File: config.mk
export PLATFORM = asap7
export DESIGN_NAME = register_file_flat
export DESIGN_NICKNAME = d
export VERILOG_FILES = /design/src/rtl/regfile_pkg.sv /design/src/rtl/register_file_if.sv /design/src/rtl/regfile_read_port.sv /design/src/rtl/register_file.sv /design/src/flat_wrapper.sv
export SDC_FILE = /design/constraint.sdc
export NUM_CORES = 1
export LEC_CHECK = 0
export ABC_AREA = 1
export BUFFER_PORTS_ARGS = -buffer_cell BUFx2_ASAP7_75t_R
export CORE_ASPECT_RATIO = 0.8
export CORE_UTILIZATION = 60
export CORNER = TC
export CTS_CLUSTER_DIAMETER = 25
export DETAILED_ROUTE_END_ITERATION = 10
export GPL_TIMING_DRIVEN = 0
export PLACE_DENSITY = 0.86
export SLEW_MARGIN = 5
export SYNTH_ARGS = -nofsm -noshare
export SYNTH_HDL_FRONTEND = slang
export SYNTH_SLANG_ARGS = --single-unit
export TNS_END_PERCENT = 20
File: constraint.sdc
# times in ps, capacitances in fF
create_clock -name clock -period 210 [get_ports clock]
set_input_delay 31.5 -clock clock [delete_from_list [all_inputs] [get_ports clock]]
set_output_delay 31.5 -clock clock [all_outputs]
set_load 1 [all_outputs]
File: src/rtl/regfile_pkg.sv
// Shared types and sizing for the 8 x 16 register file.
package regfile_pkg;

    localparam int DATA_W   = 16;
    localparam int ADDR_W   = 3;
    localparam int NUM_REGS = 2 ** ADDR_W;
    localparam int NUM_RD   = 2;

    typedef logic [DATA_W-1:0] reg_word_t;
    typedef logic [ADDR_W-1:0] reg_addr_t;

    typedef struct packed {
        logic      en;
        reg_addr_t addr;
        reg_word_t data;
    } wr_req_t;

endpackage

File: src/rtl/register_file_if.sv
// Decode/writeback side signals of the register file.
interface register_file_if;
    import regfile_pkg::*;

    logic      write;
    reg_addr_t wreg;
    reg_addr_t rreg1;
    reg_addr_t rreg2;
    reg_word_t wd;
    reg_word_t rd1;
    reg_word_t rd2;

    modport master (output write, wreg, rreg1, rreg2, wd, input rd1, rd2);
    modport slave  (input write, wreg, rreg1, rreg2, wd, output rd1, rd2);

endinterface

File: src/rtl/regfile_read_port.sv
// One combinational read mux; REGFILE_BYPASS_EN adds same-cycle write forwarding.
module regfile_read_port
    import regfile_pkg::*;
(
    input  reg_word_t [NUM_REGS-1:0] regs_i,
    input  reg_addr_t                raddr_i,
`ifdef REGFILE_BYPASS_EN
    input  logic                     byp_en_i,
    input  reg_addr_t                waddr_i,
    input  reg_word_t                wdata_i,
`endif
    output reg_word_t                rdata_o
);

    always_comb begin
        rdata_o = regs_i[raddr_i];
`ifdef REGFILE_BYPASS_EN
        // byp_en_i already folds in reset, so reset suppresses forwarding
        if (byp_en_i && (raddr_i == waddr_i))
            rdata_o = wdata_i;
`endif
    end

endmodule

File: src/rtl/register_file.sv
// 8 x 16 register file: one synchronous write port, two combinational read ports.
// Optional write-through forwarding under REGFILE_BYPASS_EN.
module register_file
    import regfile_pkg::*;
(
    input  logic     clock,
    input  logic     reset,
    register_file_if.slave rf
);

    reg_word_t [NUM_REGS-1:0] regs_q, regs_d;
    wr_req_t                  wr_req;
    reg_addr_t [NUM_RD-1:0]   rd_addr;
    reg_word_t [NUM_RD-1:0]   rd_data;

    assign wr_req = '{en: rf.write, addr: rf.wreg, data: rf.wd};

    always_comb begin
        regs_d = regs_q;
        if (wr_req.en)
            regs_d[wr_req.addr] = wr_req.data;
    end

    // Reset wins over a write presented in the same cycle
    always_ff @(posedge clock) begin
        if (!reset)
            regs_q <= '0;
        else
            regs_q <= regs_d;
    end

    assign rd_addr = {rf.rreg2, rf.rreg1};

    for (genvar p = 0; p < NUM_RD; p++) begin : g_rd
        regfile_read_port u_rd (
            .regs_i   (regs_q),
            .raddr_i  (rd_addr[p]),
`ifdef REGFILE_BYPASS_EN
            .byp_en_i (wr_req.en & reset),
            .waddr_i  (wr_req.addr),
            .wdata_i  (wr_req.data),
`endif
            .rdata_o  (rd_data[p])
        );
    end

    assign rf.rd1 = rd_data[0];
    assign rf.rd2 = rd_data[1];

endmodule

File: src/flat_wrapper.sv
// flat-port wrapper written by rule: the top's interface ports become plain ports
module register_file_flat import regfile_pkg::*;
  (clock, reset, rf_write, rf_wreg, rf_rreg1, rf_rreg2, rf_wd, rf_rd1, rf_rd2);
  register_file_if rf_i ();
  input  logic clock;
  input  logic reset;
  input wire logic [$bits(rf_i.write)-1:0] rf_write;
  input wire logic [$bits(rf_i.wreg)-1:0] rf_wreg;
  input wire logic [$bits(rf_i.rreg1)-1:0] rf_rreg1;
  input wire logic [$bits(rf_i.rreg2)-1:0] rf_rreg2;
  input wire logic [$bits(rf_i.wd)-1:0] rf_wd;
  output wire logic [$bits(rf_i.rd1)-1:0] rf_rd1;
  output wire logic [$bits(rf_i.rd2)-1:0] rf_rd2;
  assign rf_i.write = rf_write;
  assign rf_i.wreg = rf_wreg;
  assign rf_i.rreg1 = rf_rreg1;
  assign rf_i.rreg2 = rf_rreg2;
  assign rf_i.wd = rf_wd;
  assign rf_rd1 = rf_i.rd1;
  assign rf_rd2 = rf_i.rd2;
  register_file u_core (.clock(clock), .reset(reset), .rf(rf_i));
endmodule
==> results of run 1 <==
## cells in the mapped netlist (all sizes together)
cell type,number
AOI21,192
NOR2,66
OA21,16
BUF,106
NAND2,165
DFFHQN,128
AO21,112
OAI21,128
INV,128
OR3,112
AND2,64
## metrics by stage
stage | cells | util | power, W | setup TNS (ps)
after global placement | 1370 | 0.646 | 0.00115 | -1161
after detailed placement | 1370 | 0.646 | 0.00116 | -1287
after global routing | 1403 | 0.681 | 0.00213 | -2346
after floorplan | 1217 | - | 0.00108 | 0
final | 1403 | 0.681 | 0.00210 | -2063
after CTS | 1401 | 0.679 | 0.00209 | -2032
## worst min path at each step
stage / start / endpoint / slack [ps] / cells past startpoint
2_1_floorplan: rf_wreg[1] / u_core.regs_q[48] / 60 / 3
3_5_place_dp: u_core.regs_q[55] / u_core.regs_q[55] / 66 / 2
3_3_place_gp: u_core.regs_q[97] / u_core.regs_q[97] / 65 / 2
6_report: rf_wreg[2] / u_core.regs_q[95] / 7 / 4
5_1_grt: rf_wreg[2] / u_core.regs_q[95] / 7 / 4
4_1_cts: rf_wreg[2] / u_core.regs_q[95] / 6 / 4
## routing by layer
layer	routed length, um	part of all wire
M2	1320	0.35
M3	1710	0.45
M4	696	0.18
M5	68	0.018
M6	0	0
M7	0	0
## power by group
part / total, W / leakage, nW / internal [W] / switching (W)
clock network: 0.000951 / 9.84 / 0.000639 / 0.000312
logic: 0.000386 / 102 / 0.000132 / 0.000254
registers: 0.000760 / 28.2 / 0.000749 / 0.0000109
total: 0.00210 / 140 / 0.00152 / 0.000577
## critical path: stages (launching register included)
cell,delay [ps]
DFFHQNx1,58
INVx2,15
NAND2x1,12
AOI21x1,21
OAI21x1,16
NAND2x1,17
BUFx2,21
## layout make-up
type / instances / area share
Inverter: 128 / 0.0434
Timing Repair Buffer: 58 / 0.0297
Sequential cell: 128 / 0.246
Buffer: 106 / 0.0608
Clock buffer: 28 / 0.0417
Tap cell: 98 / 0.0188
Clock inverter: 2 / 0.00115
Multi-Input combinational cell: 855 / 0.558
## cells by family (layout without fill, tap and decap cells)
family | after synthesis | in the layout | share of synthesized area
buf+inv | 234 | 322 | 0.110
compound gates | 448 | 448 | 0.356
simple gates | 407 | 407 | 0.262
flops | 128 | 128 | 0.272
## repair_timing
item                       in CTS  in global routing
gates resized for setup        59                 10
setup buffers                   1                  2
setup endpoints to repair      32                 32
pin swaps                      38                 25
==> impl_results.md, run 1 <==
- DRC violations left: 0
- Critical R2R Capture: u_core.regs_q[45]
- Largest register FFs: 128
- DR WL/cell: 2.70 um
- Total vias in the final route: 11200
- P&R area growth vs syn: 10.7%
- Yosys Warn Count: 1
- Synth Instances: 1217
- Die Y: 15.5 um
- Depth of the CTS H-tree: 4
- Status: complete, but fails checks
- Gr ovfl total: 0
- Clk pin slew, worst setup/hold paths: 15 ps
- Worst-margin pin slew: 112 ps
- I/O pin count: 60
- Detail Placement HPWL: 2.88 mm
- GR Util All Layers: 0.157
- # diodes: 0
- Nets: 1322
- Post-DP Area: 144 sq um
- Reg2reg path depth: 3
- WL final: 3.79 mm
- Placer Congestion: 0.656
- Max clock buf depth: 2
- Post-CTS Hold Buffers: 0
- Setup slack, reg-to-reg: 81 ps
- Clock root cell: BUFx4
- Cell area after layout: 152 sq um
- Largest Register: u_core.regs_q
- Core Area: 223 sq um
- Multi-input gate area: 84.7 sq um
- Failing checks: negative setup slack
- Most crowded layer after global routing: M2
- Part of the Yosys area used for sequential elements: 0.272
- Vias in the first global route: 9779
- Top Registers: u_core.regs_q x128
- M4 Usage GRT: 0.0739
- Fill count: 1128
- Critical Path AT: 247 ps
- Setup CP Type: flip-flop to primary output
- Antenna-violating nets left: 0
- PnR worst setup slack: -68.8 ps
- Num Clock Sinks: 128
- Die W: 18.9 um
- Reg-to-Reg Start: u_core.regs_q[45]
- Pwr per Cell Area: 13800 nW/um^2
- Final min period: 279 ps
- Crit path capture: rf_rd2[9]
- M2 usage: 0.375
- Port bufs: 55
- Avg Cell Area, Syn: 0.113 sq um
- Leak pwr: 140 nW
- Largest net degree at the start of global routing: 17
- Clock skew: 0 ps
- Storage cell area: 37.3 sq um
- Distinct cell type count after synthesis: 20
- Syn Std Cell Area: 137 sq um
- Largest area contributor in the netlist: DFFHQNx1
- Initial Utilization: 0.615
- Commonest non-fill, non-tap cell in the layout: AOI21x1
- Worst-skew pair later-pin latency: 84 ps
- Detailed Routing Iterations Pass 1: 4
- Pins Over Slew Limit: 0
- Min-Delay Path Class: primary input to flip-flop
- TritonCTS clock tree: done
- Synthesis-stage register bit count: 128
- Synth top area share: 0.272
- Ratio of cells with drive above 1 in the final layout: 0.266
- Cts bufs inserted: 17
- Post-synth net total: 1245
- Top cells by area, synth: DFFHQNx1 27%, AOI21x1 16%, OAI21x1 11%
- Worst setup EP type: primary output
- Most frequent cells in the layout: 192 x AOI21x1, 161 x NAND2x1, 128 x OAI21x1, 128 x DFFHQNx1
- Hold Slack: 6.81 ps
- Drt via density: 7.97
- Detailed Route Iter0 Violations: 239
- Max_cap viols: 0
- First-pass GRT wire length: 5.63 mm
- Final Cycle Share: 1.33
- Fin. Hold Viols: 0
- Rel. slew slack: 0.651
- Worst setup path startpoint: u_core.regs_q[41]
- Rows: 49
- Peak supply drop: 5.79 mV
- GR Layer Usage M3: 0.292
- Startpoint types: flip-flop
- CP max FO: 2
- Die Area: 293 sq um
- Max Clk Rate: 3590 MHz
- Final setup fails: 32
- RSZ-0062 raised after global routing: yes
- CP Data Required Time: 179 ps
- Setup Slack @ Placement: -39.4 ps
Power figures use the tool's default switching activity.
==> run 2: changes to the inputs <==
--- a/config.mk
+++ b/config.mk
@@ -13,7 +13,7 @@
 export CTS_CLUSTER_DIAMETER = 25
 export DETAILED_ROUTE_END_ITERATION = 10
 export GPL_TIMING_DRIVEN = 0
-export PLACE_DENSITY = 0.86
+export PLACE_DENSITY = 0.92
 export SLEW_MARGIN = 5
 export SYNTH_ARGS = -nofsm -noshare
 export SYNTH_HDL_FRONTEND = slang
==> run 2 against run 1 <==
Against the previous run:
- the run still ends with negative setup slack unresolved
- utilization fell by 0.13 points
- maximum frequency shrank 0.21%
- die area did not move
- first-iteration DRC count decreased by 9.2%
- global-route usage rose by 0.075 points
- clock-buffer cell count is 4 lower
- sequential share of layout area about the same
- flip-flop and latch count is the same
- cell count about the same
- largest power group unchanged
==> impl_results.md, run 2 (synthesized netlist as in run 1, its figures left out) <==
- Cts bufs inserted: 17
- Clock root cell: BUFx4
- Initial Utilization: 0.615
- Peak supply drop: 6.63 mV
- Rows: 49
- Post-Layout Cell Count: 1404
- Pins Over Slew Limit: 0
- # diodes: 0
- Port bufs: 55
- Die Y: 15.5 um
- Buffers plus inverters on the worst setup path: 2
- Cell area after layout: 151 sq um
- Worst-margin pin slew: 111 ps
- Rel. slew slack: 0.652
- Detailed Routing Iterations Pass 1: 4
- Count of placed standard cells including taps: 1370
- WL final: 3.81 mm
- Clk pin slew, worst setup/hold paths: 17 ps
- Largest net degree at the start of global routing: 17
- Detailed Route Iter0 Violations: 217
- Status: complete, but fails checks
- Antenna-violating nets left: 0
- CP max FO: 2
- Nets: 1322
- Max_cap viols: 0
- Num Clock Sinks: 128
- Worst setup EP type: primary output
- Die Area: 293 sq um
- Drt via density: 8.04
- P&R area growth vs syn: 10.5%
- Final min period: 279 ps
- RSZ-0062 raised after global routing: yes
- Total vias in the final route: 11300
- Leak pwr: 139 nW
- TritonCTS clock tree: done
- Fill count: 1082
- Post-CTS Hold Buffers: 0
- Worst-skew pair later-pin latency: 87 ps
- Multi-input gate area: 84.7 sq um
- Vias in the first global route: 9921
- Worst-path cell with the longest stage delay: DFFHQNx1
- Startpoint types: flip-flop
- Cell Chain, Critical Path: INVx2, NAND2x1, AOI21x1, OAI21x1, NAND2x1, BUFx2
- GR Util All Layers: 0.157
- Max Clk Rate: 3580 MHz
- Pwr per Cell Area: 13500 nW/um^2
- Detail Placement HPWL: 2.87 mm
- Cell mode on critical path: NAND2x1
- First-pass GRT wire length: 5.62 mm
- Clock skew: 0 ps
- I/O pin count: 60
- Largest Register: u_core.regs_q
- Die W: 18.9 um
- M2 Routed Length: 1.18 mm
- Placer Congestion: 0.653
- Min-Delay Path Class: primary input to flip-flop
- Core Area: 223 sq um
- Fin. Hold Viols: 0
- Depth of the CTS H-tree: 4
- Final Cycle Share: 1.33
- DR WL/cell: 2.72 um
- Top Registers: u_core.regs_q x128
- Final setup fails: 32
- Failing checks: negative setup slack
- CP Data Required Time: 179 ps
- Setup CP Type: flip-flop to primary output
- Crit-path leading delay family: flip-flops
- Worst stage delay on the critical path: 60 ps
- Largest register FFs: 128
- Ratio of cells with drive above 1 in the final layout: 0.265
- Critical Path AT: 248 ps
- Storage cell area: 37.3 sq um
- Most frequent cells in the layout: 192 x AOI21x1, 161 x NAND2x1, 128 x OAI21x1, 128 x DFFHQNx1
- M4 wire len: 803 um
- Gr ovfl total: 0
- Commonest non-fill, non-tap cell in the layout: AOI21x1
- M3 Wirelength: 1.76 mm
- Post-DP Area: 144 sq um
- Max clock buf depth: 2
- DRC violations left: 0
- PnR worst setup slack: -69.4 ps
-- run 2: cell count changes in the layout (fill, tap and decap cells not counted), sizes merged --
cell and change:
BUF -4, CKINVDC +1, INV +4
-- run 2: layout make-up --
type / count / share of cell area
inverter: 128 / 0.0433
buffer: 106 / 0.0609
clock inverter: 7 / 0.00558
sequential: 128 / 0.246
multi-input combinational: 855 / 0.559
timing repair buffer: 58 / 0.0293
tap: 98 / 0.0189
clock buffer: 24 / 0.0361
-- run 2: per-stage QoR --
stage | worst slack [ps] | hold slack (ps) | setup TNS (ps) | total power (W) | utilization
after floorplan | 20.4 | 60.3 | 0 | 0.00108 | -
after global placement | -39.3 | 65.4 | -1166 | 0.00115 | 0.646
after detailed placement | -41.1 | 65.8 | -1316 | 0.00116 | 0.646
after CTS | -67.3 | 6.47 | -2020 | 0.00203 | 0.677
after global routing | -76.5 | 5.15 | -2337 | 0.00207 | 0.679
final | -69.4 | 6.21 | -2107 | 0.00204 | 0.679
-- run 2: worst paths after layout --
check	slack, ps	depth (start not counted)	to	startpoint
worst min-delay path	6	4	u_core.regs_q[95]	rf_wreg[2]
worst min register to register	66	2	u_core.regs_q[36]	u_core.regs_q[36]
worst max-delay path	-69	6	rf_rd1[5]	u_core.regs_q[37]
worst max register to register	77	3	u_core.regs_q[17]	u_core.regs_q[17]
-- run 2: metal layers --
metal | GRT usage | up-vias | part of all wire
M4 | 0.0696 | 87 | 0.21
M5 | 0.0275 | 2 | 0.019
M7 | 0 | - | 0
M6 | 0 | 0 | 0
M2 | 0.371 | 5926 | 0.31
M3 | 0.300 | 1133 | 0.46
M1 | - | 4141 | -
-- run 2: worst min-delay path: cells and delay by family --
family	cells	cell delay, ps
buf+inv	1	23
compound gates	1	9
simple gates	2	40
-- run 2: what timing repair did --
| action | CTS | global route |
|---|---|---|
| resized for setup | 49 | 13 |
| gates cloned | 0 | 0 |
| pin swaps | 35 | 34 |
| setup endpoints to repair | 32 | 32 |
| setup buffers | 0 | 3 |
-- run 2: where the power goes --
group          leakage, nW  internal (W)  switching (W)  total, W
Sequential            28.2      0.000749      0.0000108  0.000759
Clock                 9.06      0.000566       0.000329  0.000894
Combinational          101      0.000131       0.000256  0.000387
==> run 3: changes to the inputs <==
--- a/config.mk
+++ b/config.mk
@@ -7,13 +7,15 @@
 export LEC_CHECK = 0
 export ABC_AREA = 1
 export BUFFER_PORTS_ARGS = -buffer_cell BUFx2_ASAP7_75t_R
+export CAP_MARGIN = 20
 export CORE_ASPECT_RATIO = 0.8
 export CORE_UTILIZATION = 60
 export CORNER = TC
+export CTS_BUF_LIST = BUFx4_ASAP7_75t_R BUFx8_ASAP7_75t_R
 export CTS_CLUSTER_DIAMETER = 25
 export DETAILED_ROUTE_END_ITERATION = 10
 export GPL_TIMING_DRIVEN = 0
-export PLACE_DENSITY = 0.92
+export PLACE_DENSITY_LB_ADDON = 0.25
 export SLEW_MARGIN = 5
 export SYNTH_ARGS = -nofsm -noshare
 export SYNTH_HDL_FRONTEND = slang
==> run 3 against run 2 <==
Against the previous run:
- the flow still finishes with violations (negative setup slack)
- critical endpoint is now rf_rd2[13]
- maximum frequency grew 1.1%
- largest cell class unchanged
- die area unchanged
- wire length grew 1.5%
- clock-buffer cell count down 3
==> impl_results.md, run 3 (synthesized netlist as in run 1, its figures left out) <==
- Status: complete, but fails checks
- Failing checks: negative setup slack
- Most frequent cells in the layout: 192 x AOI21x1, 161 x NAND2x1, 128 x OAI21x1, 128 x DFFHQNx1
- Detailed Routing Iterations Pass 1: 4
- Cell Chain, Critical Path: INVx2, NAND2x1, AOI21x1, OAI21x1, NAND2x1, BUFx2
- Clk pin slew, worst setup/hold paths: 16 ps
- Antenna-violating nets left: 0
- Reg-to-Reg Start: u_core.regs_q[64]
- Max Clk Rate: 3620 MHz
- Total vias in the final route: 11200
- Clock root cell: BUFx4
- Final setup fails: 32
- Num Clock Sinks: 128
- Die Y: 15.5 um
- Vias in the first global route: 9788
- Worst setup EP type: primary output
- Worst-skew pair later-pin latency: 81 ps
- Hold Slack: 12.0 ps
- M3 Wirelength: 1.72 mm
- P&R area growth vs syn: 8.87%
- Detailed Route Iter0 Violations: 271
- Pins Over Slew Limit: 0
- Min-Delay Path Class: primary input to flip-flop
- I/O pin count: 60
- Rows: 49
- Hold Path End: u_core.regs_q[95]
- Post-DP Area: 144 sq um
- Worst-path cell with the longest stage delay: DFFHQNx1
- Cts bufs inserted: 17
- Reg2reg path depth: 3
- Worst stage delay on the critical path: 57 ps
- # diodes: 0
- Startpoint types: flip-flop
- CP Data Required Time: 179 ps
- Peak supply drop: 4.45 mV
- Max_cap viols: 0
- Critical R2R Capture: u_core.regs_q[64]
- Depth of the CTS H-tree: 4
- Clock skew: 0 ps
- TritonCTS clock tree: done
- Largest register FFs: 128
- Max clock buf depth: 2
- Max layer used: M6
- DRC violations left: 0
- Hold depth: 4
- WL final: 3.87 mm
- RSZ-0062 raised after global routing: yes
- Commonest non-fill, non-tap cell in the layout: AOI21x1
- Nets: 1322
- Setup slack, reg-to-reg: 79 ps
- Largest net degree at the start of global routing: 17
- Placer Congestion: 0.646
- Fill count: 1310
- Gr ovfl total: 0
- Cell area after layout: 149 sq um
- Ratio of cells with drive above 1 in the final layout: 0.262
- Top Registers: u_core.regs_q x128
- Port bufs: 55
- Storage cell area: 37.3 sq um
- HP Start: rf_wreg[2]
- First-pass GRT wire length: 5.69 mm
- Largest Register: u_core.regs_q
- CP max FO: 2
- DR WL/cell: 2.76 um
- Multi-input gate area: 84.7 sq um
- Initial Utilization: 0.615
- Final min period: 276 ps
- Die W: 18.9 um
- Setup TNS: -1991 ps
- Post-CTS Hold Buffers: 0
- Final Cycle Share: 1.32
- Drt via density: 7.96
- Rel. slew slack: 0.652
- Leak pwr: 135 nW
- Die Area: 293 sq um
- Detail Placement HPWL: 2.94 mm
- Setup Slack @ Placement: -40.0 ps
- Worst-margin pin slew: 111 ps
- M2 Routed Length: 1.35 mm
- Core Area: 223 sq um
- Setup CP Type: flip-flop to primary output
- Cell mode on critical path: NAND2x1
- Critical Path AT: 245 ps
- M4 wire len: 745 um
- Fin. Hold Viols: 0
- Final core occ: 0.670
- GR Util All Layers: 0.160
- Pwr per Cell Area: 11900 nW/um^2
- PnR worst setup slack: -66.2 ps
-- run 3: cell count changes in the layout (fill, tap and decap cells not counted), moves of 3 or more --
cell,delta
BUFx8,+18
BUFx10,-16
BUFx24,-4
INVx1,+5
BUFx4f,-3
-- run 3: where the power goes --
group | switching [W] | internal (W)
Combinational | 0.000256 | 0.000131
Sequential | 0.0000106 | 0.000747
Clock | 0.000302 | 0.000331
-- run 3: what timing repair did --
action | 4_1_cts | 5_1_grt
endpoints found under the hold margin | 0 | 0
pin swaps | 34 | 23
gates resized for setup | 43 | 12
gates cloned | 0 | 0
setup buffers | 1 | 2
setup endpoints to repair | 32 | 32
-- run 3: worst max-delay path: cells and delay by family, from the launching register on --
family / cells / cell delay (ps)
compound gates: 2 / 30
buf+inv: 2 / 42
flops: 1 / 57
simple gates: 2 / 33
-- run 3: worst max-delay path by stage --
stage,startpoint,end,slack (ps),cells past startpoint
6_report,u_core.regs_q[61],rf_rd2[13],-66,6
5_1_grt,u_core.regs_q[69],rf_rd1[5],-78,6
4_1_cts,u_core.regs_q[69],rf_rd1[5],-67,6
3_5_place_dp,rf_rreg1[1],rf_rd1[4],-40,8
3_3_place_gp,rf_rreg1[1],rf_rd1[0],-40,8
2_1_floorplan,rf_rreg2[0],rf_rd2[11],20,7
-- run 3: through the flow --
| step | power [W] | cells |
|---|---|---|
| after floorplan | 0.00108 | 1217 |
| after detailed placement | 0.00116 | 1370 |
| after global placement | 0.00116 | 1370 |
| after CTS | 0.00176 | 1403 |
| after global routing | 0.00181 | 1405 |
| final | 0.00178 | 1405 |
-- run 3: area by class of cell --
class / count / area share
multi-input cells: 855 / 0.568
inverters: 128 / 0.0435
flip-flops and latches: 128 / 0.250
clock inverters: 11 / 0.00518
well taps: 98 / 0.0191
repair buffers: 58 / 0.0295
clock buffers: 21 / 0.0232
plain buffers: 106 / 0.0618
-- run 3: layer usage --
metal | global-route usage | vias to the layer above
M1 | - | 4142
M2 | 0.382 | 6000
M3 | 0.293 | 967
M4 | 0.0845 | 73
M5 | 0.0243 | 4
M6 | 0 | 0
M7 | 0 | -
